[config.mk]
export PLATFORM = asap7
export DESIGN_NAME = truth_table_tester
export DESIGN_NICKNAME = d
export VERILOG_FILES = /design/src/rtl/tt_pkg.sv /design/src/rtl/tt_vec_seq.sv /design/src/rtl/truth_table_tester.sv
export SDC_FILE = /design/constraint.sdc
export NUM_CORES = 1
export LEC_CHECK = 0
export BUFFER_PORTS_ARGS = -buffer_cell BUFx4_ASAP7_75t_R
export CAP_MARGIN = 20
export CORE_MARGIN = 1
export CORE_UTILIZATION = 61
export CORNER = WC
export DETAILED_ROUTE_END_ITERATION = 6
export HOLD_SLACK_MARGIN = 3.0
export PLACE_DENSITY = 0.85
export SYNTH_ARGS = -nofsm -noshare
export SYNTH_HDL_FRONTEND = slang
export SYNTH_SLANG_ARGS = --single-unit
[constraint.sdc]
# times in ps, capacitances in fF
create_clock -name clk -period 1100 [get_ports clk]
set_input_delay 55 -clock clk [delete_from_list [all_inputs] [get_ports clk]]
set_output_delay 55 -clock clk [all_outputs]
set_load 3 [all_outputs]
[src/rtl/tt_pkg.sv]
// Shared types and helpers for the truth-table tester.
// Holds the FSM encoding and the binary-to-Gray mapping.
package tt_pkg;

   typedef enum logic [1:0] {
      IDLE   = 2'd0,
      HOLD_V = 2'd1,
      LAST   = 2'd2,
      FIN    = 2'd3
   } state_t;

   // Wide enough for the largest supported idx (N_IN=8 -> 9 bits).
   localparam int GW = 9;

   function automatic logic [GW-1:0] bin2gray(input logic [GW-1:0] b);
      return b ^ (b >> 1);
   endfunction

endpackage

[src/rtl/tt_vec_seq.sv]
// Vector sequencer: idx and hold counters, binary/Gray mapping.
// window_last marks the sample cycle of each hold window.
module tt_vec_seq
   import tt_pkg::*;
#(
   parameter int N_IN = 3,
   parameter int HOLD = 10
) (
   input  logic            clk,
   input  logic            rst,
   input  logic            load,
   input  logic            gray_in,
   input  logic            run,
   output logic [N_IN-1:0] vec,
   output logic            window_last,
   output logic            idx_last
);

   localparam int CW = $clog2(HOLD);
   localparam logic [N_IN:0] IDX_END = (N_IN+1)'((1 << N_IN) - 1);
   localparam logic [CW-1:0] CNT_END = CW'(HOLD - 1);

   logic [N_IN:0] idx;
   logic [N_IN:0] idx_inc;
   logic [CW-1:0] cnt;
   logic          gray_q;
   logic          lead;

   function automatic logic [N_IN-1:0] map_vec(
      input logic [N_IN:0] i,
      input logic          g
   );
      logic [GW-1:0] w;
      w = GW'(i);
      return g ? N_IN'(bin2gray(w)) : N_IN'(w);
   endfunction

   assign idx_inc     = idx + 1'b1;
   assign idx_last    = (idx == IDX_END);
   assign window_last = run && !lead && (cnt == CNT_END);

   // lead delays the first vector by one edge after the start is accepted
   always_ff @(posedge clk) begin
      if (rst) begin
         idx    <= '0;
         cnt    <= '0;
         gray_q <= 1'b0;
         lead   <= 1'b0;
         vec    <= '0;
      end else if (load) begin
         idx    <= '0;
         cnt    <= '0;
         gray_q <= gray_in;
         lead   <= 1'b1;
      end else if (run) begin
         if (lead) begin
            lead <= 1'b0;
            vec  <= map_vec(idx, gray_q);
         end else if (cnt == CNT_END) begin
            cnt <= '0;
            if (!idx_last) begin
               idx <= idx_inc;
               vec <= map_vec(idx_inc, gray_q);
            end
         end else begin
            cnt <= cnt + 1'b1;
         end
      end
   end

endmodule

[src/rtl/truth_table_tester.sv]
// Exhaustive stimulus generator and response checker for an
// N-input combinational function against a parameter truth table.
module truth_table_tester
   import tt_pkg::*;
#(
   parameter int                          N_IN     = 3,
   parameter int                          N_OUT    = 1,
   parameter int                          HOLD     = 10,
   parameter logic [N_OUT*(1<<N_IN)-1:0] EXPECTED = 8'b1110_1000
) (
   input  logic             clk,
   input  logic             rst,
   input  logic             start,
   input  logic             gray_mode,
   output logic [N_IN-1:0]  vec_out,
   input  logic [N_OUT-1:0] resp_in,
   output logic             busy,
   output logic             done,
   output logic             pass,
   output logic [N_IN:0]    err_count,
   output logic [N_IN-1:0]  first_err_vec,
   output logic             first_err_valid
);

   state_t state;
   state_t state_nxt;

   logic             load;
   logic             run;
   logic             window_last;
   logic             idx_last;
   logic [N_OUT-1:0] exp_resp;
   logic             mismatch;
   logic [N_IN:0]    err_nxt;

   tt_vec_seq #(
      .N_IN (N_IN),
      .HOLD (HOLD)
   ) u_seq (
      .clk         (clk),
      .rst         (rst),
      .load        (load),
      .gray_in     (gray_mode),
      .run         (run),
      .vec         (vec_out),
      .window_last (window_last),
      .idx_last    (idx_last)
   );

   // Table lookup is by the driven vector value, not by idx.
   assign exp_resp = EXPECTED[int'(vec_out)*N_OUT +: N_OUT];
   assign mismatch = (resp_in != exp_resp);
   assign err_nxt  = err_count + (N_IN+1)'(mismatch);

   always_ff @(posedge clk) begin
      if (rst) state <= IDLE;
      else     state <= state_nxt;
   end

   always_comb begin
      state_nxt = state;
      unique case (state)
         IDLE:    if (start) state_nxt = HOLD_V;
         HOLD_V:  if (window_last && idx_last) state_nxt = FIN;
         FIN:     state_nxt = IDLE;
         default: state_nxt = IDLE;
      endcase
   end

   always_comb begin
      load = 1'b0;
      run  = 1'b0;
      busy = 1'b0;
      done = 1'b0;
      unique case (state)
         IDLE:    load = start;
         HOLD_V: begin
            run  = 1'b1;
            busy = 1'b1;
         end
         FIN:     done = 1'b1;
         default: ;
      endcase
   end

   always_ff @(posedge clk) begin
      if (rst) begin
         pass            <= 1'b0;
         err_count       <= '0;
         first_err_vec   <= '0;
         first_err_valid <= 1'b0;
      end else if (load) begin
         pass            <= 1'b0;
         err_count       <= '0;
         first_err_vec   <= '0;
         first_err_valid <= 1'b0;
      end else if (window_last) begin
         err_count <= err_nxt;
         if (mismatch && !first_err_valid) begin
            first_err_vec   <= vec_out;
            first_err_valid <= 1'b1;
         end
         if (idx_last) pass <= (err_nxt == '0);
      end
   end

endmodule

==> results of run 1 <==
-- worst max path at each step --
stage / endpoint / slack, ps / cells past startpoint
after floorplan: first_err_vec[0] / 705 / 6
after global placement: first_err_vec[0] / 649 / 5
after detailed placement: first_err_vec[0] / 637 / 5
after CTS: first_err_vec[0] / 628 / 5
after global routing: first_err_vec[0] / 610 / 5
final: first_err_vec[0] / 623 / 5
-- stage by stage --
| stage | total power, uW | cell area (um^2) | cells |
|---|---|---|---|
| finish | 34.1 | 21.2 | 204 |
| detailed placement | 25.3 | 20.8 | 199 |
| CTS | 34.1 | 21.2 | 204 |
| global route | 34.8 | 21.2 | 204 |
| floorplan | 24.8 | 19.1 | 153 |
| global placement | 25.2 | 20.8 | 199 |
-- registers in the layout (all words and copies together), names as in the netlist --
register / cells
u_seq.cnt: 4
err_count: 4
first_err_valid: 1
u_seq.vec: 3
pass: 1
first_err_vec: 3
u_seq.lead: 1
u_seq.gray_q: 1
u_seq.idx: 4
state: 2
-- layer usage --
metal | vias up | global-route usage
M1 | 535 | -
M2 | 716 | 0.158
M3 | 82 | 0.135
M4 | 12 | 0.0121
M5 | 0 | 0.0233
M6 | 0 | 0
M7 | - | 0
-- placed cells by master, fill, tap and decap left out, types with 2 or more instances in the layout --
| cell | n |
|---|---|
| DFFHQNx1 | 24 |
| INVx1 | 22 |
| BUFx4 | 18 |
| AND3x1 | 10 |
| NAND2x1 | 9 |
| AO21x1 | 9 |
| OR4x1 | 7 |
| OA211x2 | 7 |
| AND2x2 | 6 |
| NOR2x1 | 6 |
| OR3x1 | 5 |
| OR2x2 | 4 |
| BUFx2 | 4 |
| AND4x1 | 3 |
| INVx2 | 3 |
| XNOR2x2 | 3 |
| AOI211x1 | 3 |
| OA21x2 | 3 |
| AND5x1 | 2 |
| OR5x1 | 2 |
| AOI21x1 | 2 |
-- area by class of cell --
type                       count  area [um^2]  area share
multi-input combinational     92         9.64       0.455
timing repair buffer          19         1.91      0.0902
tap                           40         1.17      0.0551
sequential                    24         7.00       0.330
inverter                      25         1.14      0.0537
clock buffer                   4        0.335      0.0158
-- power by group through the flow --
stage	clock network, uW	logic (uW)	registers (uW)
2_1_floorplan	0	2.96	21.8
3_3_place_gp	0	3.11	22.1
3_5_place_dp	0	3.15	22.1
4_1_cts	9.65	3.22	21.3
5_1_grt	10.1	3.36	21.3
6_report	9.61	3.22	21.3
-- cell families after synthesis --
logic type,Yosys count
AND/OR/NAND/NOR,59
buffers and inverters,37
AO/OA/AOI/OAI,27
flip-flops,24
XOR/XNOR,5
adder cells (fa/ha/maj),1
-- worst max-delay path: stages (launching register included) --
cell and delay, ps:
DFFHQNx1 144, INVx1 36, OR4x1 110, OR4x2 100, NAND2x1 22, OA211x2 41
==> impl_metrics.toml, run 1 <==
[synth]
synth_comb_area_leader = "simple AND/OR/NAND/NOR gates"
synth_top_cells_by_area = "DFFHQNx1 37%, INVx1 5.0%, AND3x1 4.6%, BUFx6f 4.6%, OA211x2 4.3%"
ys_types = 33
avgSynthCellArea_um2 = 0.125
synth_top_cells_by_count = "24 x DFFHQNx1, 22 x INVx1, 10 x AND3x1"
synth-simple-area-share = 0.294
synth_fp_nets = 158
yosys.area.top_type = "DFFHQNx1"
synthXorXnorAreaFrac = 0.0427
synth-compound-area-share = 0.161
async_flop_share = 0
seq_area_frac_synth = 0.366
synth_fa_ha_area_frac = 0.00687
yosys_warnings = 1
syn_inst = 153
ys_ff_latch = 24
syn_area_um2 = 19.1
yosysMostFrequentCell = "DFFHQNx1"
ys.flop_type = "DFFHQNx1"
netlist.area_leader.share = 0.366

[worst_setup_path]
start_kind = "flip-flop"
timing.rr.start = "u_seq.lead"
rrSetupSlack_ps = 623
cp.required_ps = 1152
crit_path_start = "u_seq.lead"
r2r-end = "first_err_vec[0]"
setup.worst_path.end_class = "flip-flop"
arrival_ps = 529
worstPathMaxFanout = 13
critPathKind = "reg -> reg"
reg2reg_depth = 5

[final_layout]
drive_above_1_share = 0.341
diodes = 0
synthToLayoutAreaGrowth_pct = 10.9
finish.utilization = 0.705
final_net_count = 170
filler_cell_count = 167

[route]
dr_wl_m4_um = 25
drt_iter0_markers = 40
dr_wl_m3_um = 151
dr.pass1.iters = 2
wl_per_cell_um = 1.53
ant_nets = 0
via_count = 1345
drt-total-wl_um = 313
drt-vias-per-instance = 6.59
wl_m2_um = 124
routed.top_layer = "M5"
drc_errors = 0

[power]
p_int_uw = 25.5
power_frac_comb = 0.094
clkPwrFrac = 0.282
p_leak_uw = 0.300
p_seq_frac = 0.624
p_sw_uw = 8.26
p_per_area_mw_per_mm2 = 1610
p_sw_frac = 0.242
ir_drop_mv = 1.08

[timing]
finalSetupViolCount = 0
period_needed_ps = 477
maxSlewViolCount = 0
fmax_ghz = 2.10
fin_hold_ws_ps = 24.9
rsz0062_at_grt = "false"
post-route-period-util = 0.433
tightest_slew_ps = 169
timing.final.ws_setup_ps = 623
hold_viol = 0
setup_tns_ps = 0
skew_ps = 9.10
max-slew-margin-rel = 0.473

[clock_tree]
ctsResizeCount = 0
clk_latency_ps = 75
max-clock-path-buffers = 2
cts_tree = "done"
cts_made_buffers = 3
clk_pin_slew_ps = 66
numClockSinks = 24
post_cts.repair.setup_buffers = 0
hold_buffers = 1
clock-root-buffer = "BUFx2"
htree_levels = 1

[place]
portBuffers = 18
hpwl_um = 235
gp_congestion = 0.487
pre_cts_ws_ps = 637

[floorplan]
rows = 20
start_util = 0.636
die_area_um2 = 57.7
die_h_um = 7.60
core-area_um2 = 30.0
die_width_um = 7.60
io_pins = 19

[job]
cap_violations = 0

[global_route]
grt_pass1_wl_um = 522
grt_pass1_vias = 1205
grt_max_degree = 17
grt_overflow = 0
grt_use_total = 0.0674

[hold_path]
worstHoldStart = "rst"
holdPathEnd = "first_err_valid"
hold_depth = 3
hold_class = "in -> reg"

[outcome]
run_status = "finished clean"
(Power assumes the default switching activity.)
==> run 2: changes to the inputs <==
CORE_UTILIZATION = 57   (was 61)
PLACE_DENSITY = 0.8   (was 0.85)
clock period = 450 ps   (was 1100 ps; I/O delays follow)
==> impl_metrics.toml, run 2 (synthesis results as in run 1) <==
[final_layout]
layout_common_cells = "24 x DFFHQNx1, 22 x INVx1, 18 x BUFx4"
finish.utilization = 0.667
stdcell_area_um2 = 21.6
final_net_count = 176
final_common_cell = "DFFHQNx1"
drive_above_1_share = 0.365
reg.largest.list = "err_count (4), u_seq.cnt (4), u_seq.idx (4)"
synthToLayoutAreaGrowth_pct = 13.3
filler_cell_count = 189
diodes = 0

[clock_tree]
cts_made_buffers = 3
clock-root-buffer = "BUFx2"
cts_tree = "done"
max-clock-path-buffers = 2
clk_pin_slew_ps = 65
htree_levels = 1
ctsResizeCount = 0
clk_latency_ps = 73
numClockSinks = 24

[power]
ir_drop_mv = 2.27
clkPwrFrac = 0.263
finalPower_uw = 81.7
p_leak_uw = 0.307
p_sw_uw = 20.8
p_seq_frac = 0.627
power_frac_comb = 0.110
p_int_uw = 60.6
p_sw_frac = 0.254
p_per_area_mw_per_mm2 = 3780

[timing]
maxSlewViolCount = 0
setup_tns_ps = 0
finalSetupViolCount = 0
fmax_ghz = 2.45
fin_hold_ws_ps = 7.74
hold_viol = 0
period_needed_ps = 408
post-route-period-util = 0.907
rsz0062_at_grt = "false"
skew_ps = 7.26
tightest_slew_ps = 163
max-slew-margin-rel = 0.491

[floorplan]
die_h_um = 7.79
die_width_um = 7.79
rows = 21
die_area_um2 = 60.7
core-area_um2 = 32.5
io_pins = 19
start_util = 0.589

[worst_setup_path]
crit_path_cell_trace = "INVx1 > OR4x1 > OR4x2 > NAND2x1 > OA211x2"
max_stage_delay_ps = 106
crit_slowest_cell = "OR4x1"
start_kind = "flip-flop"
setup.worst_path.end_class = "flip-flop"
worstPathMaxFanout = 13
critPathKind = "reg -> reg"
cp.required_ps = 503
arrival_ps = 461

[route]
drt-total-wl_um = 332
drc_errors = 0
via_count = 1344
wl_per_cell_um = 1.57
dr.pass1.iters = 2
drt_iter0_markers = 22
ant_nets = 0
drt-vias-per-instance = 6.34

[global_route]
grt_max_degree = 17
grt_pass1_vias = 1290
grt_use_total = 0.0735
grt_pass1_wl_um = 570
grt_overflow = 0

[outcome]
run_status = "finished clean"

[hold_path]
hold_class = "in -> reg"

[place]
hpwl_um = 251
portBuffers = 18
placed_cell_area_um2 = 21.2
gp_congestion = 0.520

[job]
cap_violations = 0
==> run 2: per-layer routing <==
metal	GRT usage	routed length [um]
M4	0.0245	22
M7	0	0
M6	0	0
M2	0.163	128
M3	0.149	171
M5	0.0233	10
==> run 2: what timing repair did <==
item                                   CTS  global route
endpoints found under the hold margin    4             0
setup buffers                            0             0
setup endpoints to repair                0             0
hold buffers                             2             0
==> run 2: final cells by class <==
cell class                      instances  area [um^2]  share of cell area
Clock buffer                            3        0.219              0.0101
Clock inverter                          1       0.0729             0.00337
Inverter                               25         1.14              0.0526
Multi-Input combinational cell         92         9.64               0.445
Sequential cell                        24         7.00               0.323
Tap cell                               42         1.22              0.0566
Timing Repair Buffer                   25         2.35               0.108
==> run 2: final timing paths <==
path                                      start  slack [ps]          endpoint  cells after the start
worst max-delay path                 u_seq.lead          42  first_err_vec[1]                      5
worst min-delay path                  gray_mode           8      u_seq.gray_q                      3
worst max register to register       u_seq.lead          42  first_err_vec[1]                      5
worst min register to register  first_err_valid          84   first_err_valid                      1
==> run 2: per-stage QoR <==
| stage | cells | setup WS (ps) |
|---|---|---|
| floorplan | 153 | 54.7 |
| global placement | 206 | 59.8 |
| detailed placement | 206 | 55.9 |
| CTS | 212 | 42.5 |
| global route | 212 | 25.6 |
| finish | 212 | 41.7 |
==> run 2: power groups by stage <==
stage	logic, uW	registers [uW]	clock network (uW)
after detailed placement	8.69	53.3	0
after CTS	8.97	51.2	22.1
after floorplan	6.93	53.3	0
final	8.96	51.2	21.5
after global routing	9.36	51.3	23.2
after global placement	8.57	53.3	0
==> run 2: critical path: cells and delay by family, from the launching register on <==
family / cells / cell delay, ps
AOI/OAI and AO/OA: 1 / 41
and+or+nand+nor: 3 / 229
buffers and inverters: 1 / 23
DFF: 1 / 93
==> run 3: changes to the inputs <==
ABC_AREA = 1   (was not set)
CORE_UTILIZATION = 58   (was 57)
PLACE_DENSITY = 0.81   (was 0.8)
==> impl_metrics.toml, run 3 <==
[floorplan]
rows = 21
die_width_um = 7.95
io_pins = 19
core-area_um2 = 33.4
start_util = 0.615
die_area_um2 = 63.2
die_h_um = 7.95

[global_route]
grt_pass1_wl_um = 531
grt_use_total = 0.0669
grt_overflow = 0
grt_max_degree = 14
grt_pass1_vias = 1348

[worst_setup_path]
critPathKind = "reg -> reg"
cp.required_ps = 503
reg2reg_depth = 6
worstPathMaxFanout = 13
arrival_ps = 462
setup.worst_path.end_class = "flip-flop"
start_kind = "flip-flop"

[outcome]
run_status = "finished clean"

[route]
dr_wl_m3_um = 153
dr.pass1.iters = 3
drt_iter0_markers = 35
drc_errors = 0
wl_m2_um = 117
wl_per_cell_um = 1.33
drt-vias-per-instance = 5.74
via_count = 1314
dr_wl_m4_um = 22
routed.top_layer = "M5"
drt-total-wl_um = 305
ant_nets = 0

[timing]
finalSetupViolCount = 0
setup_tns_ps = 0
hold_viol = 0
skew_ps = 7.51
maxSlewViolCount = 0
period_needed_ps = 409
rsz0062_at_grt = "false"
tightest_slew_ps = 114
max-slew-margin-rel = 0.645
fmax_ghz = 2.45
timing.final.ws_setup_ps = 41.1
post-route-period-util = 0.909

[power]
power_frac_comb = 0.113
p_leak_uw = 0.329
p_sw_frac = 0.257
finalPower_uw = 85.8
clkPwrFrac = 0.277
p_per_area_mw_per_mm2 = 3660
p_int_uw = 63.4
p_sw_uw = 22.0
ir_drop_mv = 3.00
p_seq_frac = 0.610

[clock_tree]
htree_levels = 1
cts_tree = "done"
clk_pin_slew_ps = 65
clk_latency_ps = 74
ctsResizeCount = 0
post_cts.repair.setup_buffers = 0
max-clock-path-buffers = 2
cts_made_buffers = 3
hold_buffers = 1
clock-root-buffer = "BUFx2"
numClockSinks = 24

[synth]
synth_top_cells_by_count = "24 x DFFHQNx1, 24 x INVx1, 15 x NAND2x1, 15 x OA21x2, 12 x NOR2x1"
syn_inst = 168
synth_fa_ha_area_frac = 0
ys.flop_type = "DFFHQNx1"
avgSynthCellArea_um2 = 0.122
ys_ff_latch = 24
synth_fp_nets = 173
yosys.area.top_type = "DFFHQNx1"
seq_area_frac_synth = 0.341
netlist.area_leader.share = 0.341
yosys_warnings = 1
ys_types = 25
synthXorXnorAreaFrac = 0.0554
async_flop_share = 0
synth-compound-area-share = 0.242
synth_top_cells_by_area = "DFFHQNx1 34%, OA21x2 7.5%, NAND2x1 6.4%, AOI21x1 5.7%, INVx1 5.1%"
synth_comb_area_leader = "simple AND/OR/NAND/NOR gates"
syn_area_um2 = 20.5
synth-simple-area-share = 0.243

[job]
cap_violations = 0

[final_layout]
final_net_count = 193
layout_common_cells = "24 x INVx1, 24 x DFFHQNx1, 18 x BUFx4"
synthToLayoutAreaGrowth_pct = 14.1
filler_cell_count = 192
stdcell_area_um2 = 23.4
drive_above_1_share = 0.358
finish.utilization = 0.702
reg.largest.list = "err_count (4), u_seq.cnt (4), u_seq.idx (4)"
diodes = 0

[hold_path]
hold_class = "in -> reg"
hold_depth = 3

[place]
gp_congestion = 0.509
pre_cts_ws_ps = 50.8
hpwl_um = 252
placed_cell_area_um2 = 22.9
portBuffers = 18
-- run 3: cell type report --
| class | count | area [um^2] | area share |
|---|---|---|---|
| multi-input cells | 104 | 11.1 | 0.474 |
| flip-flops and latches | 24 | 7.00 | 0.299 |
| repair buffers | 22 | 2.13 | 0.0909 |
| inverters | 33 | 1.63 | 0.0697 |
| well taps | 42 | 1.22 | 0.0523 |
| clock buffers | 4 | 0.335 | 0.0143 |
-- run 3: critical path, cell delays in order, from the launching register on --
cell and delay (ps):
DFFHQNx1 121, AND2x2 56, NAND2x1 27, AND2x2 70, INVx1 44, AO21x1 44
AOI21x1 21
-- run 3: power by group through the flow --
stage	clock, uW	combinational (uW)	sequential (uW)
global route	25.6	10.2	52.5
detailed placement	0	9.48	54.5
global placement	0	9.36	54.4
CTS	24.0	9.62	52.4
floorplan	0	8.93	53.7
finish	23.7	9.70	52.4
-- run 3: routing by layer --
layer | GRT usage | up-vias
M1 | - | 564
M2 | 0.138 | 683
M3 | 0.143 | 54
M4 | 0.0191 | 13
M5 | 0.0248 | 0
M6 | 0 | 0
M7 | 0 | -
-- run 3: kinds of logic after synthesis --
kind of cell | Yosys count
AO/OA/AOI/OAI | 47
XOR/XNOR | 7
buffers and inverters | 40
flip-flops | 24
AND/OR/NAND/NOR | 50
-- run 3: worst paths after layout --
kind / from / to / slack [ps]
setup reg to reg: state[1] / err_count[3] / 41
hold reg to reg: pass / pass / 93
setup / recovery: state[1] / err_count[3] / 41
hold / removal: start / state[0] / 16
-- run 3: through the flow --
stage | std cells | hold slack, ps
floorplan | 168 | 54.0
global placement | 223 | 90.2
detailed placement | 223 | 90.9
CTS | 228 | 4.74
global route | 229 | 11.9
finish | 229 | 15.9
